The PDK used here is IHP SG13G2 with a modified .lib file: the timing, capacitance and power values were changed, while the .lef, .gds and wire RC files are unchanged. All results below are for the modified .lib, and differ from what the original PDK gives.

==> config.mk <==
export PLATFORM = ihp-sg13g2
export DESIGN_NAME = pipeline_ctrl
export DESIGN_NICKNAME = d
export VERILOG_FILES = /design/src/rtl/pipeline_ctrl_pkg.sv /design/src/rtl/pipeline_md_timer.sv /design/src/rtl/pipeline_ctrl.sv
export SDC_FILE = /design/constraint.sdc
export NUM_CORES = 1
export LEC_CHECK = 0
export ABC_AREA = 1
export BUFFER_PORTS_ARGS = -buffer_cell sg13g2_buf_2
export CAP_MARGIN = 20
export CORE_UTILIZATION = 40
export DETAILED_ROUTE_END_ITERATION = 7
export LIB_FILES = /design/modified/sg13g2_stdcell_typ_1p20V_25C.lib
export PLACE_DENSITY_LB_ADDON = 0.25
export SKIP_LAST_GASP = 1
export SYNTH_ARGS = -nofsm -noshare
export SYNTH_HDL_FRONTEND = slang
export SYNTH_SLANG_ARGS = --single-unit
==> constraint.sdc <==
create_clock -name clk -period 1.25 [get_ports clk]
set_clock_uncertainty 0.1 [all_clocks]
set_input_delay 0.0625 -clock clk [delete_from_list [all_inputs] [get_ports clk]]
set_output_delay 0.0625 -clock clk [all_outputs]
set_load 0.02 [all_outputs]
==> src/rtl/pipeline_ctrl_pkg.sv <==
// Shared types and encodings for the pipeline hazard/sequencing controller:
// mul/div FSM states, forwarding selects, register-address width and match helpers.
package pipeline_ctrl_pkg;

    localparam int REG_W = 5;
    localparam int CNT_W = 6;

    typedef enum logic [0:0] {
        ST_RUN     = 1'b0,
        ST_MD_BUSY = 1'b1
    } md_state_e;

    localparam logic [1:0] FWD_RF = 2'b00;
    localparam logic [1:0] FWD_W  = 2'b01;
    localparam logic [1:0] FWD_M  = 2'b10;

    // A producer matches a consumer only when it writes a non-zero register.
    function automatic logic reg_hit(
        input logic             we,
        input logic [REG_W-1:0] dst,
        input logic [REG_W-1:0] src
    );
        return we & (dst != {REG_W{1'b0}}) & (dst == src);
    endfunction

    function automatic logic [1:0] fwd_sel(
        input logic [REG_W-1:0] src,
        input logic             we_m,
        input logic [REG_W-1:0] dst_m,
        input logic             we_w,
        input logic [REG_W-1:0] dst_w
    );
        logic [1:0] sel;
        if (reg_hit(we_m, dst_m, src)) begin
            sel = FWD_M;
        end else if (reg_hit(we_w, dst_w, src)) begin
            sel = FWD_W;
        end else begin
            sel = FWD_RF;
        end
        return sel;
    endfunction

endpackage

==> src/rtl/pipeline_md_timer.sv <==
// Mul/div occupancy timer: RUN/MD_BUSY FSM with a 6-bit down-counter that
// freezes the front end for the full execute-stage latency of a mul/div.
import pipeline_ctrl_pkg::*;

module pipeline_md_timer #(
    parameter int MUL_CYCLES = 4,
    parameter int DIV_CYCLES = 32
) (
    input  logic clk,
    input  logic rst,
    input  logic start,
    input  logic op,
    output logic hold,
    output logic busy,
    output logic done
);

    localparam logic [CNT_W-1:0] MUL_LOAD = CNT_W'(MUL_CYCLES - 1);
    localparam logic [CNT_W-1:0] DIV_LOAD = CNT_W'(DIV_CYCLES - 1);
    localparam logic [CNT_W-1:0] CNT_ONE  = CNT_W'(1);
    localparam logic [CNT_W-1:0] CNT_ZERO = CNT_W'(0);

    md_state_e        state_r;
    md_state_e        state_s;
    logic [CNT_W-1:0] cnt_r;
    logic [CNT_W-1:0] cnt_s;
    logic             hold_s;
    logic             done_s;

    // State and counter registers.
    always_ff @(posedge clk) begin
        if (rst) begin
            state_r <= ST_RUN;
            cnt_r   <= CNT_ZERO;
        end else begin
            state_r <= state_s;
            cnt_r   <= cnt_s;
        end
    end

    // Next-state, counter load/decrement and end-of-operation detection.
    always_comb begin
        state_s = state_r;
        cnt_s   = cnt_r;
        hold_s  = 1'b0;
        done_s  = 1'b0;
        case (state_r)
            ST_RUN: begin
                if (start) begin
                    state_s = ST_MD_BUSY;
                    cnt_s   = op ? DIV_LOAD : MUL_LOAD;
                    hold_s  = 1'b1;
                end else begin
                    state_s = ST_RUN;
                    cnt_s   = CNT_ZERO;
                end
            end
            ST_MD_BUSY: begin
                hold_s = 1'b1;
                // A zero count here is unreachable; treat it as finished rather than wrap.
                if (cnt_r <= CNT_ONE) begin
                    done_s  = 1'b1;
                    state_s = ST_RUN;
                    cnt_s   = CNT_ZERO;
                end else begin
                    state_s = ST_MD_BUSY;
                    cnt_s   = cnt_r - CNT_ONE;
                end
            end
            default: begin
                state_s = ST_RUN;
                cnt_s   = CNT_ZERO;
            end
        endcase
    end

    // Outputs are forced low while reset is held, even mid-operation.
    always_comb begin
        if (rst) begin
            hold = 1'b0;
            busy = 1'b0;
            done = 1'b0;
        end else begin
            hold = hold_s;
            busy = (state_r == ST_MD_BUSY);
            done = done_s;
        end
    end

endmodule

==> src/rtl/pipeline_ctrl.sv <==
// Hazard, forwarding and mul/div sequencing controller for the 5-stage pipeline.
// Optional PIPE_CTRL_PERF_EN adds stallCycles/flushCount performance counters.
import pipeline_ctrl_pkg::*;

module pipeline_ctrl #(
    parameter int MUL_CYCLES = 4,
    parameter int DIV_CYCLES = 32
) (
    input  logic             clk,
    input  logic             rst,
    input  logic [REG_W-1:0] rsD,
    input  logic [REG_W-1:0] rtD,
    input  logic [REG_W-1:0] rsE,
    input  logic [REG_W-1:0] rtE,
    input  logic [REG_W-1:0] writeRegE,
    input  logic [REG_W-1:0] writeRegM,
    input  logic [REG_W-1:0] writeRegW,
    input  logic             regWriteE,
    input  logic             regWriteM,
    input  logic             regWriteW,
    input  logic             memToRegE,
    input  logic             memToRegM,
    input  logic             branchD,
    input  logic             pcSrcD,
    input  logic             mdStartE,
    input  logic             mdOpE,
    output logic             stallF,
    output logic             stallD,
    output logic             stallE,
    output logic             flushD,
    output logic             flushE,
    output logic             flushM,
    output logic [1:0]       forwardAE,
    output logic [1:0]       forwardBE,
    output logic             forwardAD,
    output logic             forwardBD,
    output logic             mdBusy,
    output logic             mdDone
`ifdef PIPE_CTRL_PERF_EN
   ,output logic [31:0]      stallCycles,
    output logic [31:0]      flushCount
`endif
);

    logic hold_s;
    logic lu_s;
    logic br_s;
    logic haz_s;
    logic stall_s;

    pipeline_md_timer #(
        .MUL_CYCLES (MUL_CYCLES),
        .DIV_CYCLES (DIV_CYCLES)
    ) u_md_timer (
        .clk   (clk),
        .rst   (rst),
        .start (mdStartE),
        .op    (mdOpE),
        .hold  (hold_s),
        .busy  (mdBusy),
        .done  (mdDone)
    );

    // Load-use and branch-operand hazard detection; a held mul/div masks both.
    always_comb begin
        lu_s  = memToRegE & (reg_hit(regWriteE, writeRegE, rsD) |
                             reg_hit(regWriteE, writeRegE, rtD));
        br_s  = branchD & (reg_hit(regWriteE, writeRegE, rsD) |
                           reg_hit(regWriteE, writeRegE, rtD) |
                           reg_hit(memToRegM, writeRegM, rsD) |
                           reg_hit(memToRegM, writeRegM, rtD));
        haz_s = (lu_s | br_s) & ~hold_s;
        stall_s = hold_s | haz_s;
    end

    // Stall, flush and forwarding outputs, all quiet during reset.
    always_comb begin
        if (rst) begin
            stallF    = 1'b0;
            stallD    = 1'b0;
            stallE    = 1'b0;
            flushD    = 1'b0;
            flushE    = 1'b0;
            flushM    = 1'b0;
            forwardAE = FWD_RF;
            forwardBE = FWD_RF;
            forwardAD = 1'b0;
            forwardBD = 1'b0;
        end else begin
            stallF    = stall_s;
            stallD    = stall_s;
            stallE    = hold_s;
            flushM    = hold_s;
            flushE    = haz_s;
            // A taken branch whose operands are still stalled must not squash itself.
            flushD    = pcSrcD & ~stall_s;
            forwardAE = fwd_sel(rsE, regWriteM, writeRegM, regWriteW, writeRegW);
            forwardBE = fwd_sel(rtE, regWriteM, writeRegM, regWriteW, writeRegW);
            forwardAD = reg_hit(regWriteM, writeRegM, rsD);
            forwardBD = reg_hit(regWriteM, writeRegM, rtD);
        end
    end

`ifdef PIPE_CTRL_PERF_EN
    // Free-running performance counters, wrapping at 2^32.
    always_ff @(posedge clk) begin
        if (rst) begin
            stallCycles <= 32'd0;
            flushCount  <= 32'd0;
        end else begin
            stallCycles <= stallCycles + {31'd0, stallD};
            flushCount  <= flushCount + {31'd0, (flushD | flushE)};
        end
    end
`endif

endmodule

==> ihp-sg13g2_excerpts/config.mk <==
# Excerpt of ihp-sg13g2/config.mk
# A value set with ?= is a default, which the design's own settings replace.
export DONT_USE_CELLS += \
sg13g2_lgcp_1 \
sg13g2_sighold \
sg13g2_slgcp_1 \
sg13g2_dfrbp_2
export MIN_ROUTING_LAYER    ?= Metal2
export MAX_ROUTING_LAYER    ?= Metal5
==> ihp-sg13g2_excerpts/tech.lef <==
# Excerpt of ihp-sg13g2/lef/sg13g2_tech.lef
LAYER Metal2
  TYPE ROUTING ;
  DIRECTION VERTICAL ;
  PITCH 0.48 ;
  WIDTH 0.20 ;
END Metal2
LAYER Metal3
  TYPE ROUTING ;
  DIRECTION HORIZONTAL ;
  PITCH 0.42 ;
  WIDTH 0.20 ;
END Metal3
LAYER Metal4
  TYPE ROUTING ;
  DIRECTION VERTICAL ;
  PITCH 0.48 ;
  WIDTH 0.20 ;
END Metal4
LAYER Metal5
  TYPE ROUTING ;
  DIRECTION HORIZONTAL ;
  PITCH 0.42 ;
  WIDTH 0.20 ;
END Metal5
# Excerpt of ihp-sg13g2/lef/sg13g2_stdcell.lef
SITE CoreSite
  CLASS CORE ;
  SIZE 0.48 BY 3.78 ;
END CoreSite
==> ihp-sg13g2_excerpts/setRC.tcl <==
# Excerpt of ihp-sg13g2/setRC.tcl
# kohm/um and pF/um, for estimates until the routed wires are extracted.
set_layer_rc -layer Metal2 -resistance 2.53519E-03 -capacitance 1.69121E-04
set_layer_rc -layer Metal3 -resistance 1.54329E-03 -capacitance 1.82832E-04
set_layer_rc -layer Metal4 -resistance 6.31424E-04 -capacitance 1.66454E-04
set_layer_rc -layer Metal5 -resistance 6.84051E-04 -capacitance 8.57431E-05
set_wire_rc -signal -resistance 2.07259E-03 -capacitance 1.73072E-04
set_wire_rc -clock -resistance 2.48603E-03 -capacitance 1.44812E-04
==> ihp-sg13g2_excerpts/modified/cells.lib <==
/* modified .lib: these are not the original PDK's values */
/* Excerpt of the modified library that the flow read. Cells: for some kinds of gate, the type with
   the most total area after synthesis. It also covers part of the worst setup path after layout.
   Some of that path's arcs have their delay table, with only the index points near the path's slews
   and loads. Where several tables fit an arc's edges, the slowest sets its delay; tables that set
   no delay on this path are left out. Further tables are examples, with their first few index
   points only. Other cells, attributes and tables are omitted. */
/* /design/modified/sg13g2_stdcell_typ_1p20V_25C.lib (modified) */
library (sg13g2_stdcell_typ_1p20V_25C) {
  delay_model : table_lookup;
  capacitive_load_unit (1,pf);
  leakage_power_unit : "1pW";
  time_unit : "1ns";
  voltage_unit : "1V";
  nom_voltage : 1.2;
  power_lut_template (POWER_7x7ds1) {
    variable_1 : input_transition_time;
    variable_2 : total_output_net_capacitance;
  }
  lu_table_template (TIMING_DELAY_7x7ds1) {
    variable_1 : input_net_transition;
    variable_2 : total_output_net_capacitance;
  }
  power_lut_template (passive_POWER_7x1ds1) {
    variable_1 : input_transition_time;
  }
  cell (sg13g2_a21oi_1) {
    area : 9.072;
    cell_leakage_power : 149.965;
    pin (Y) {
      direction : "output";
      function : "!((A1*A2)+B1)";
      max_capacitance : 0.3;
    }
    pin (A1) {
      direction : "input";
      capacitance : 0.00313448;
      rise_capacitance : 0.00310536;
      fall_capacitance : 0.0031636;
    }
    pin (A2) {
      direction : "input";
      capacitance : 0.00317147;
      rise_capacitance : 0.00321965;
      fall_capacitance : 0.00312329;
    }
    pin (B1) {
      direction : "input";
      capacitance : 0.00299342;
      rise_capacitance : 0.00306675;
      fall_capacitance : 0.0029201;
    }
  }
  cell (sg13g2_a21oi_2) {
    area : 14.5152;
    pin (Y) {
      direction : "output";
      function : "!((A1*A2)+B1)";
      max_capacitance : 0.6;
      timing () {
        related_pin : "A2";
        timing_sense : negative_unate;
        timing_type : combinational;
        cell_fall (TIMING_DELAY_7x7ds1) {
          index_1 ("0.0186, 0.0966, 0.174");
          index_2 ("0.001, 0.0468");
          values ( \
            "0.0623094, 0.211025", \
            "0.105112, 0.268227", \
            "0.132554, 0.317597" \
          );
        }
      }
    }
    pin (A1) {
      direction : "input";
      capacitance : 0.00604556;
      rise_capacitance : 0.00598843;
      fall_capacitance : 0.00610268;
    }
    pin (A2) {
      direction : "input";
      capacitance : 0.00632349;
      rise_capacitance : 0.00641821;
      fall_capacitance : 0.00622877;
    }
    pin (B1) {
      direction : "input";
      capacitance : 0.00586571;
      rise_capacitance : 0.00601292;
      fall_capacitance : 0.0057185;
    }
  }
  cell (sg13g2_buf_8) {
    area : 23.5872;
    cell_leakage_power : 935.132;
    pin (X) {
      direction : "output";
      function : "A";
      max_capacitance : 2.4;
      timing () {
        related_pin : "A";
        timing_sense : positive_unate;
        timing_type : combinational;
        cell_rise (TIMING_DELAY_7x7ds1) {
          index_1 ("0.0186, 0.0966, 0.174");
          index_2 ("0.001, 0.1872");
          values ( \
            "0.110065, 0.253561", \
            "0.184547, 0.330359", \
            "0.233004, 0.382684" \
          );
        }
      }
    }
    pin (A) {
      direction : "input";
      capacitance : 0.00633868;
      rise_capacitance : 0.00644455;
      fall_capacitance : 0.00623281;
    }
  }
  cell (sg13g2_dfrbpq_1) {
    area : 48.9888;
    cell_leakage_power : 791.3;
    pin (Q) {
      direction : "output";
      function : "IQ";
      max_capacitance : 0.3;
    }
    pin (CLK) {
      direction : "input";
      capacitance : 0.00301895;
      rise_capacitance : 0.00323659;
      fall_capacitance : 0.00276504;
      internal_power () {
        rise_power (passive_POWER_7x1ds1) {
          index_1 ("0.0186, 0.0966");
          values ( \
            "0.012041, 0.0116199" \
          );
        }
      }
    }
    pin (D) {
      direction : "input";
      capacitance : 0.00154739;
      rise_capacitance : 0.00153639;
      fall_capacitance : 0.00155839;
    }
    pin (RESET_B) {
      direction : "input";
      capacitance : 0.00554446;
      rise_capacitance : 0.00555528;
      fall_capacitance : 0.00553543;
    }
    ff (IQ,IQN) {
      clear : "RESET_B'";
      clocked_on : "CLK";
      next_state : "D";
    }
  }
  cell (sg13g2_dfrbpq_2) {
    area : 50.8032;
    pin (Q) {
      direction : "output";
      function : "IQ";
      max_capacitance : 0.6;
      timing () {
        related_pin : "CLK";
        timing_sense : non_unate;
        timing_type : rising_edge;
        cell_fall (TIMING_DELAY_7x7ds1) {
          index_1 ("0.0186, 0.0966");
          index_2 ("0.001, 0.0468");
          values ( \
            "0.198487, 0.272711", \
            "0.243204, 0.317342" \
          );
        }
      }
    }
    pin (CLK) {
      direction : "input";
      capacitance : 0.00302918;
      rise_capacitance : 0.00324719;
      fall_capacitance : 0.00277482;
    }
    pin (D) {
      direction : "input";
      capacitance : 0.00155138;
      rise_capacitance : 0.00154053;
      fall_capacitance : 0.00156223;
    }
    pin (RESET_B) {
      direction : "input";
      capacitance : 0.00559248;
      rise_capacitance : 0.00560378;
      fall_capacitance : 0.00558308;
    }
    ff (IQ,IQN) {
      clear : "RESET_B'";
      clocked_on : "CLK";
      next_state : "D";
    }
  }
  cell (sg13g2_inv_1) {
    area : 5.4432;
    cell_leakage_power : 104.585;
    pin (Y) {
      direction : "output";
      function : "!(A)";
      max_capacitance : 0.3;
    }
    pin (A) {
      direction : "input";
      capacitance : 0.00235131;
      rise_capacitance : 0.00239374;
      fall_capacitance : 0.00230888;
    }
  }
  cell (sg13g2_inv_4) {
    area : 10.8864;
    pin (Y) {
      direction : "output";
      function : "!(A)";
      max_capacitance : 1.2;
      timing () {
        related_pin : "A";
        timing_sense : negative_unate;
        timing_type : combinational;
        cell_rise (TIMING_DELAY_7x7ds1) {
          index_1 ("0.0186, 0.0966");
          index_2 ("0.001, 0.0936");
          values ( \
            "0.0225585, 0.113953", \
            "0.0419391, 0.171212" \
          );
        }
      }
    }
    pin (A) {
      direction : "input";
      capacitance : 0.0092013;
      rise_capacitance : 0.00936629;
      fall_capacitance : 0.00903624;
    }
  }
  cell (sg13g2_nand2_1) {
    area : 7.2576;
    cell_leakage_power : 151.929;
    pin (Y) {
      direction : "output";
      function : "!(A*B)";
      max_capacitance : 0.3;
      timing () {
        related_pin : "A";
        timing_sense : negative_unate;
        timing_type : combinational;
        cell_rise (TIMING_DELAY_7x7ds1) {
          index_1 ("0.0186, 0.0966, 0.174");
          index_2 ("0.001, 0.0234, 0.039");
          values ( \
            "0.0456632, 0.174589, 0.261493", \
            "0.0878483, 0.260321, 0.350325", \
            "0.1089, 0.328249, 0.429002" \
          );
        }
      }
    }
    pin (A) {
      direction : "input";
      capacitance : 0.00256848;
      rise_capacitance : 0.0026056;
      fall_capacitance : 0.00253136;
    }
    pin (B) {
      direction : "input";
      capacitance : 0.00265053;
      rise_capacitance : 0.00275547;
      fall_capacitance : 0.00254558;
    }
  }
  cell (sg13g2_nor2_1) {
    area : 7.2576;
    cell_leakage_power : 112.776;
    pin (Y) {
      direction : "output";
      function : "!(A+B)";
      max_capacitance : 0.3;
      internal_power () {
        related_pin : "B";
        rise_power (POWER_7x7ds1) {
          index_1 ("0.0186, 0.0966");
          index_2 ("0.001, 0.0234");
          values ( \
            "0.00272673, 0.00323673", \
            "0.0026249, 0.00292754" \
          );
        }
      }
    }
    pin (A) {
      direction : "input";
      capacitance : 0.00325353;
      rise_capacitance : 0.00322303;
      fall_capacitance : 0.00328402;
    }
    pin (B) {
      direction : "input";
      capacitance : 0.00312339;
      rise_capacitance : 0.00320226;
      fall_capacitance : 0.00304451;
    }
  }
  cell (sg13g2_nor3_2) {
    area : 16.3296;
    pin (Y) {
      direction : "output";
      function : "!(A+B+C)";
      max_capacitance : 0.6;
      timing () {
        related_pin : "C";
        timing_sense : negative_unate;
        timing_type : combinational;
        cell_rise (TIMING_DELAY_7x7ds1) {
          index_1 ("0.0966, 0.174, 0.3294");
          index_2 ("0.001, 0.0468");
          values ( \
            "0.0820423, 0.33375", \
            "0.0988735, 0.369869", \
            "0.121998, 0.439913" \
          );
        }
      }
    }
    pin (A) {
      direction : "input";
      capacitance : 0.00616287;
      rise_capacitance : 0.00609248;
      fall_capacitance : 0.00623325;
    }
    pin (B) {
      direction : "input";
      capacitance : 0.00615443;
      rise_capacitance : 0.00615266;
      fall_capacitance : 0.00615618;
    }
    pin (C) {
      direction : "input";
      capacitance : 0.00596188;
      rise_capacitance : 0.00614517;
      fall_capacitance : 0.00577858;
    }
  }
  cell (sg13g2_o21ai_1) {
    area : 9.072;
    cell_leakage_power : 297.604;
    pin (Y) {
      direction : "output";
      function : "!((A1+A2)*B1)";
      max_capacitance : 0.3;
      timing () {
        related_pin : "B1";
        timing_sense : negative_unate;
        timing_type : combinational;
        when : "(!A1 * A2)";
        cell_fall (TIMING_DELAY_7x7ds1) {
          index_1 ("0.0186, 0.0966, 0.174");
          index_2 ("0.001, 0.0234");
          values ( \
            "0.0418295, 0.171827", \
            "0.0703066, 0.22592", \
            "0.0854284, 0.272161" \
          );
        }
      }
    }
    pin (A1) {
      direction : "input";
      capacitance : 0.00259609;
      rise_capacitance : 0.00266742;
      fall_capacitance : 0.00252477;
    }
    pin (A2) {
      direction : "input";
      capacitance : 0.00257226;
      rise_capacitance : 0.00271621;
      fall_capacitance : 0.00242832;
    }
    pin (B1) {
      direction : "input";
      capacitance : 0.00247142;
      rise_capacitance : 0.00254071;
      fall_capacitance : 0.00240212;
    }
  }
  cell (sg13g2_tiehi) {
    area : 7.2576;
    cell_leakage_power : 135.875;
    pin (L_HI) {
      direction : "output";
      function : "1";
    }
  }
  cell (sg13g2_xor2_1) {
    area : 14.5152;
    cell_leakage_power : 275.377;
    pin (X) {
      direction : "output";
      function : "(A^B)";
      max_capacitance : 0.3;
      timing () {
        related_pin : "A";
        timing_sense : non_unate;
        timing_type : combinational;
        cell_rise (TIMING_DELAY_7x7ds1) {
          index_1 ("0.0186, 0.0966");
          index_2 ("0.001, 0.0234, 0.039");
          values ( \
            "0.0886766, 0.287907, 0.42436", \
            "0.131883, 0.337888, 0.474785" \
          );
        }
      }
      internal_power () {
        related_pin : "B";
        rise_power (POWER_7x7ds1) {
          index_1 ("0.0186, 0.0966, 0.174");
          index_2 ("0.001, 0.0234, 0.039");
          values ( \
            "0.0111323, 0.0104764, 0.0101373", \
            "0.0100406, 0.00995363, 0.00973452", \
            "0.00979676, 0.00982993, 0.00966913" \
          );
        }
      }
    }
    pin (A) {
      direction : "input";
      capacitance : 0.00448131;
      rise_capacitance : 0.00453465;
      fall_capacitance : 0.00442797;
    }
    pin (B) {
      direction : "input";
      capacitance : 0.00400578;
      rise_capacitance : 0.00406908;
      fall_capacitance : 0.00394247;
    }
  }
}
# results with the modified .lib
## Yosys cells after proc, flatten, opt, wreduce, memory -nomap -nowiden

Index checks and enable logic that the tools add are counted.

| word-level totals | value |
|---|---|
| register bits after elaboration | 7 |
| output and inout bits | 14 |
| input port bits | 46 |

| cells by class | value |
|---|---|
| reduce and logical (&&, ||, !) cells | 3 |
| equal/unequal tests | 8 |
| bitwise operators | 26 |
| $add $sub $neg | 1 |
| $lt $le $gt $ge | 1 |
| multiplexer cells | 25 |

Operators with widths:

| cell | number |
|---|---|
| $eq 5x5->1 | 8 |
| $and 1x1->1 | 18 |
| $mux 1 | 15 |
| $reduce_bool 5->1 | 3 |
| $mux 6 | 2 |
| $pmux 6 s2 | 1 |
| $mux 2 | 4 |
| $le 6x1->1 const B | 1 |
| $sub 6x1->6 const B | 1 |
| $mux 5 | 1 |
| $or 1x1->1 | 5 |
| $pmux 1 s2 | 2 |
| $not 1->1 | 3 |

## Depth between registers and ports, before layout

| logic depth | value |
|---|---|
| depth after elaboration | 13 |
| gate-level depth with buffers | 14 |
| gate-level depth less buffers | 13 |

## Hierarchy

A second synthesis with hierarchy kept.

| second synthesis, totals | value |
|---|---|
| cells, all modules | 183 |
| area total of the unflattened synthesis | 2,082.9 sq um |

By module, submodules not included:

| module | instances | area an instance (sq um) | cells an instance |
|---|---|---|---|
| pipeline_ctrl | 1 | 1,402.5 | 138 |
| pipeline_md_timer | 1 | 680.4 | 45 |

## Least setup slack after synthesis

No wires, ideal clock.

| path | value |
|---|---|
| kind | input to output |
| start | input port writeRegM[2] |
| end | output port stallF |
| data required time | 1.087 ns |
| path buffers | 2 |
| data arrival time | 1.422 ns |
| cell stages on the path | 12 |
| slack | -0.334 ns |
| cell sequence | buf_8 > xor2_1 > nor2_1 > nand2_2 > nor2_2 > nor2_1 > nor2b_2 > nor2_1 > nor3_2 > nor2b_1 > inv_2 > buf_1 |

| on the way | value |
|---|---|
| cells in the longest elaborated chain, start to end | 10 |
| elaborated cells on any way between the ends | 13 |
| those cells by class | 2 x eq/ne; 1 x mux; 9 x bitwise; 1 x reduce/logical |

Ends and longest elaborated chain:

| what | line | RTL |
|---|---|---|
| start: declaration | pipeline_ctrl.sv:16 | `input logic [REG_W-1:0] writeRegM,` |
| $reduce_bool 5->1 | pipeline_ctrl_pkg.sv:23 | `return we & (dst != {REG_W{1'b0}}) & (dst == src);` |
| $and 1x1->1 (2 in series) | pipeline_ctrl_pkg.sv:23 |  |
| $or 1x1->1 | pipeline_ctrl.sv:69 | `reg_hit(regWriteE, writeRegE, rtD) \|` |
| $or 1x1->1 * | pipeline_ctrl.sv:70 | `reg_hit(memToRegM, writeRegM, rsD) \|` |
| $and 1x1->1 * | pipeline_ctrl.sv:68 | `br_s = branchD & (reg_hit(regWriteE, writeRegE, rsD) \|` |
| $or 1x1->1 * | pipeline_ctrl.sv:72 | `haz_s = (lu_s \| br_s) & ~hold_s;` |
| $and 1x1->1 * | pipeline_ctrl.sv:72 |  |
| $or 1x1->1 * | pipeline_ctrl.sv:73 | `stall_s = hold_s \| haz_s;` |
| $mux 1 * | -- |  |
| end: declaration | pipeline_ctrl.sv:27 | `output logic stallF,` |

Every way passes the cells marked *; elsewhere a longest branch is shown, timed or not.

## Worst setup path in the final report

| path | value |
|---|---|
| start | register u_md_timer.state_r |
| end | output port stallD |

| on the way | value |
|---|---|
| cells in the longest elaborated chain, start to end | 7 |

Ends and longest elaborated chain:

| what | line | RTL |
|---|---|---|
| start: declaration | pipeline_md_timer.sv:23 | `md_state_e state_r;` |
| start signal: assignment | pipeline_md_timer.sv:36 | `state_r <= state_s;` |
| $not 1->1 | pipeline_md_timer.sv:47 | `case (state_r)` |
| $pmux 1 s2 * | pipeline_md_timer.sv:47 |  |
| $mux 1 * | pipeline_md_timer.sv:79 | `if (rst) begin` |
| $not 1->1 | pipeline_ctrl.sv:72 |  |
| $and 1x1->1 | pipeline_ctrl.sv:72 |  |
| $or 1x1->1 * | pipeline_ctrl.sv:73 |  |
| $mux 1 * | pipeline_ctrl.sv:78 | `if (rst) begin` |
| end: declaration | pipeline_ctrl.sv:28 | `output logic stallD,` |

Marked as above.

## Cells and area after synthesis, for the excerpt's cell types

Instances and area:

| cell | number | area of all instances (sq um) |
|---|---|---|
| xor2_1 | 25 | 362.9 |
| dfrbpq_1 | 7 | 342.9 |
| nor2_1 | 39 | 283.0 |
| inv_1 | 31 | 168.7 |
| buf_8 | 5 | 117.9 |
| nand2_1 | 8 | 58.1 |
| a21oi_1 | 6 | 54.4 |
| o21ai_1 | 5 | 45.4 |
| nor3_2 | 2 | 32.7 |
| tiehi | 1 | 7.3 |
| types not in the excerpt (15) | 53 | 558.8 |
| total | 182 | 2,032.1 |

## Slew, load and delay along the final worst setup path

Extracted parasitics: loads include the wires, and delays are computed at the effective capacitance, not at the whole load.

| launch | value |
|---|---|
| kind | register to output |
| launch clock arrival | 0.3454 ns |

Arcs:

| cell | pins | transitions | input wire delay (ns) | input transition (ns) | fanout | load (pF) | cell delay (ns) |
|---|---|---|---|---|---|---|---|
| dfrbpq_2 | CLK -> Q | rise -> fall | 0.0000 | 0.0705 | 2 | 0.0145 | 0.2500 |
| inv_4 | A -> Y | fall -> rise | 0.0002 | 0.0419 | 3 | 0.0144 | 0.0432 |
| a21oi_2 | A2 -> Y | rise -> fall | 0.0002 | 0.0345 | 2 | 0.0089 | 0.0973 |
| inv_2 | A -> Y | fall -> rise | 0.0001 | 0.1048 | 2 | 0.0088 | 0.0685 |
| o21ai_1 | B1 -> Y | rise -> fall | 0.0001 | 0.0532 | 2 | 0.0182 | 0.1625 |
| nor3_2 | C -> Y | fall -> rise | 0.0003 | 0.1685 | 2 | 0.0144 | 0.1762 |
| nor2b_1 | A -> Y | rise -> fall | 0.0001 | 0.1633 | 1 | 0.0057 | 0.0863 |
| inv_2 | A -> Y | fall -> rise | 0.0000 | 0.0583 | 2 | 0.0144 | 0.0665 |
| buf_8 | A -> X | rise -> rise | 0.0001 | 0.0566 | 1 | 0.0250 | 0.1649 |

| end of the path | value |
|---|---|
| data arrival time | 1.4623 ns |
| data required time | 1.0875 ns |
| slack | -0.3748 ns |

# results with the modified .lib
==> run_results.csv <==
group,metric,value,unit
status,status,"complete, but fails checks",
status,violations,"negative setup slack",
synth,netlist.area_leader.share,17.86,%
critical_path,worstRegToRegCells,6,
job,cap_violations,0,
drt,wl_per_cell,20.65,um
drt,drc,0,
clock_tree,cts_buffers,3,
sta,tns,-4124,ps
drt,viasPerCell,4.847,
drt,ant_nets,0,
placement,place_area,2703,um2
power,p_total,0.9373,mW
die,rows,18,
global_routing,grt_overflow_total,0,
clock_tree,cts.reportedPaths.clkPinSlew,70,ps
critical_path,crit_arrival,1460,ps
global_routing,grt_usage,7.045,%
sta,fin_ws,-374.8,ps
synth,synth_common_cells,"nor2_1, inv_1, xor2_1",
drt,wl,5804,um
critical_path,worstSetupPathType,"flop to output pin",
power,seqPwrFrac,38.5,%
die,core_area,4801,um2
clock_tree,cts_tree,"built",
clock_tree,clk_latency,350,ps
power,vdd.ir_drop.worst,0.002871,V
clock_tree,cts.sinks,7,
power,powerDensity,274.1,nW/um2
clock_tree,cts-root-buf,"buf_4",
critical_path,cp.required,1090,ps
min_path,min_to,"u_md_timer.cnt_r[1]",
sta,drv_slew,0,
final_layout,num_antenna_cells,0,
drt,metal2_length,3484,um
min_path,hold_start,"mdStartE",
drt,drtPass1Iterations,4,
die,die_x,106.3,um
critical_path,start_kind,"flop",
critical_path,r2r_start,"u_md_timer.cnt_r[5]",
synth,synth.most_common_cell,"nor2_1",
placement,dpl.hpwl,4355,um
die,taps,0,
global_routing,grt_max_degree,9,
power,power.leakage,216.6,nW
global_routing,grt_pass1_wl,8884,um
sta,fin_crit_sh,130.0,%
critical_path,startpoint,"u_md_timer.state_r",
critical_path,cp_max_fo,3,
min_path,hp-class,"primary input to flop",
power,clkPwrFrac,17.0,%
drt,metal4WireLength,154,um
final_layout,drive_gt1_share,41.99,%
die,io_pins,60,
sta,worstMarginPinSlew,292.7,ps
power,swShare,25.95,%
power,p_int,0.6939,mW
sta,finalSetupViolCount,20,
power,power.share.combinational,44.5,%
synth,yosys-top-cells-area,"xor2_1, dfrbpq_1, nor2_1",
synth,synth-seq-cells,7,
synth,synth-main-ff-cell,"dfrbpq_1",
critical_path,reg2reg_slack,-230,ps
critical_path,reg2reg_to,"u_md_timer.cnt_r[4]",
synth,synth.largest_area_cell,"xor2_1",
synth,synth_area,2032,um2
clock_tree,h-tree-depth,1,
critical_path,end_kind,"output pin",
die,die-area,11290,um2
power,switchingPower,0.2432,mW
placement,numPortBuffers,59,
placement,gp_congestion,0.5302,
clock_tree,clock_path_buffers,2,
sta,fin_crit,1625,ps
sta,slew_headroom,88.33,%
final_layout,fin_area,3420,um2
die,die_y,106.3,um
final_layout,area_growth,68.30,%
synth,yosysSeqAreaShare,16.88,%
sta,rsz0062_at_grt,"yes",
sta,drv_fanout,0,
drt,drtIter0Drc,58,
sta,hold_violations,0,
synth,ys.warnings.count,1,
sta,fmax,615.5,MHz
final_layout,final_nets,328,
global_routing,antenna_found_initial,0,
synth,synth.distinct_cells,25,
synth,syn_inst,182,
die,start_util,42.33,%
synth,synth_area_per_cell,11.17,um2
drt,vias,1362,
drt,wl_metal3,2166,um
global_routing,grt_pass1_vias,1425,
min_path,hold_depth,5,
power groups by stage:
| stage | registers, mW | clock network, mW | logic (mW) |
|---|---|---|---|
| 2_1_floorplan | 0.363 | 0 | 0.220 |
| 5_1_grt | 0.361 | 0.172 | 0.450 |
| 4_1_cts | 0.359 | 0.165 | 0.392 |
| 3_5_place_dp | 0.363 | 0 | 0.317 |
| 6_report | 0.361 | 0.160 | 0.417 |
| 3_3_place_gp | 0.363 | 0 | 0.315 |
how the worst max path moves through the flow:
stage               slack [ps]           end  cells after the start
CTS                       -470        mdDone                      5
detailed placement        -330  forwardBE[1]                      7
global placement          -310  forwardBE[1]                      7
global route              -520        stallD                     14
finish                    -370        stallD                      8
floorplan                 -290        stallF                     12
cell usage in the layout, fill, tap and decap left out:
master / n
nor4_1: 2
nor3_1: 4
xnor2_1: 8
inv_4: 1
a21oi_1: 3
nand3_1: 3
nor4_2: 3
tiehi: 7
o21ai_1: 5
dfrbpq_2: 3
inv_2: 9
a21oi_2: 3
nor2_2: 9
nand2_1: 3
nor2b_1: 9
nand2b_2: 1
xor2_1: 25
inv_1: 22
nand2b_1: 1
a22oi_1: 2
buf_1: 32
buf_8: 19
buf_2: 41
buf_4: 4
dfrbpq_1: 4
nand4_1: 1
buf_16: 4
nand2_2: 8
nor3_2: 10
nor2_1: 31
nor2b_2: 3
dlygate4sd3_1: 1
area by class of cell:
cell class              count  area [um2]
inverters                  32       196.0
tie cells                   7       50.80
repair buffers             97        1250
multi-input cells         134        1517
clock buffers               4       58.06
flip-flops and latches      7       348.4
fillers                   262        1381
per-layer routing:
layer,part of all wire (%),track usage [%]
Metal2,60,19.92
Metal3,37,9.561
Metal4,2.7,0
Metal5,0,0
flip-flops by register name, indices dropped and copies added, names as in the netlist:
register and flops:
u_md_timer.cnt_r 6, u_md_timer.state_r 1
worst max-delay path, cell delays in order, from the launching register on:
cell	delay (ps)
dfrbpq_2	250
inv_4	40
a21oi_2	100
inv_2	70
o21ai_1	160
nor3_2	180
nor2b_1	90
inv_2	70
buf_8	160
through the flow:
step	setup slack (ps)	instances	utilization [%]	hold WS [ps]
global placement	-311.2	267	56.31	302.0
global route	-520.7	281	71.24	169.6
CTS	-465.9	279	69.39	90.29
finish	-374.8	281	71.24	124.9
floorplan	-292.3	188	-	140.0
detailed placement	-328.6	267	56.31	322.5
cell families after synthesis:
kind of cell / count (synthesis) / synth area share [%]
flops: 7 / 16.88
compound gates: 13 / 5.979
other cells: 1 / 0.3572
xor+xnor: 33 / 23.57
buf+inv: 40 / 15.89
simple gates: 88 / 37.32
what timing repair did:
action	4_1_cts	5_1_grt
endpoints found under the setup margin	19	21
setup buffers	7	3
hold buffers	1	0
gates resized for setup	55	18
pin swaps	20	5
hold endpoints to repair	3	0
No activity file was read; power rests on OpenSTA's default activity.
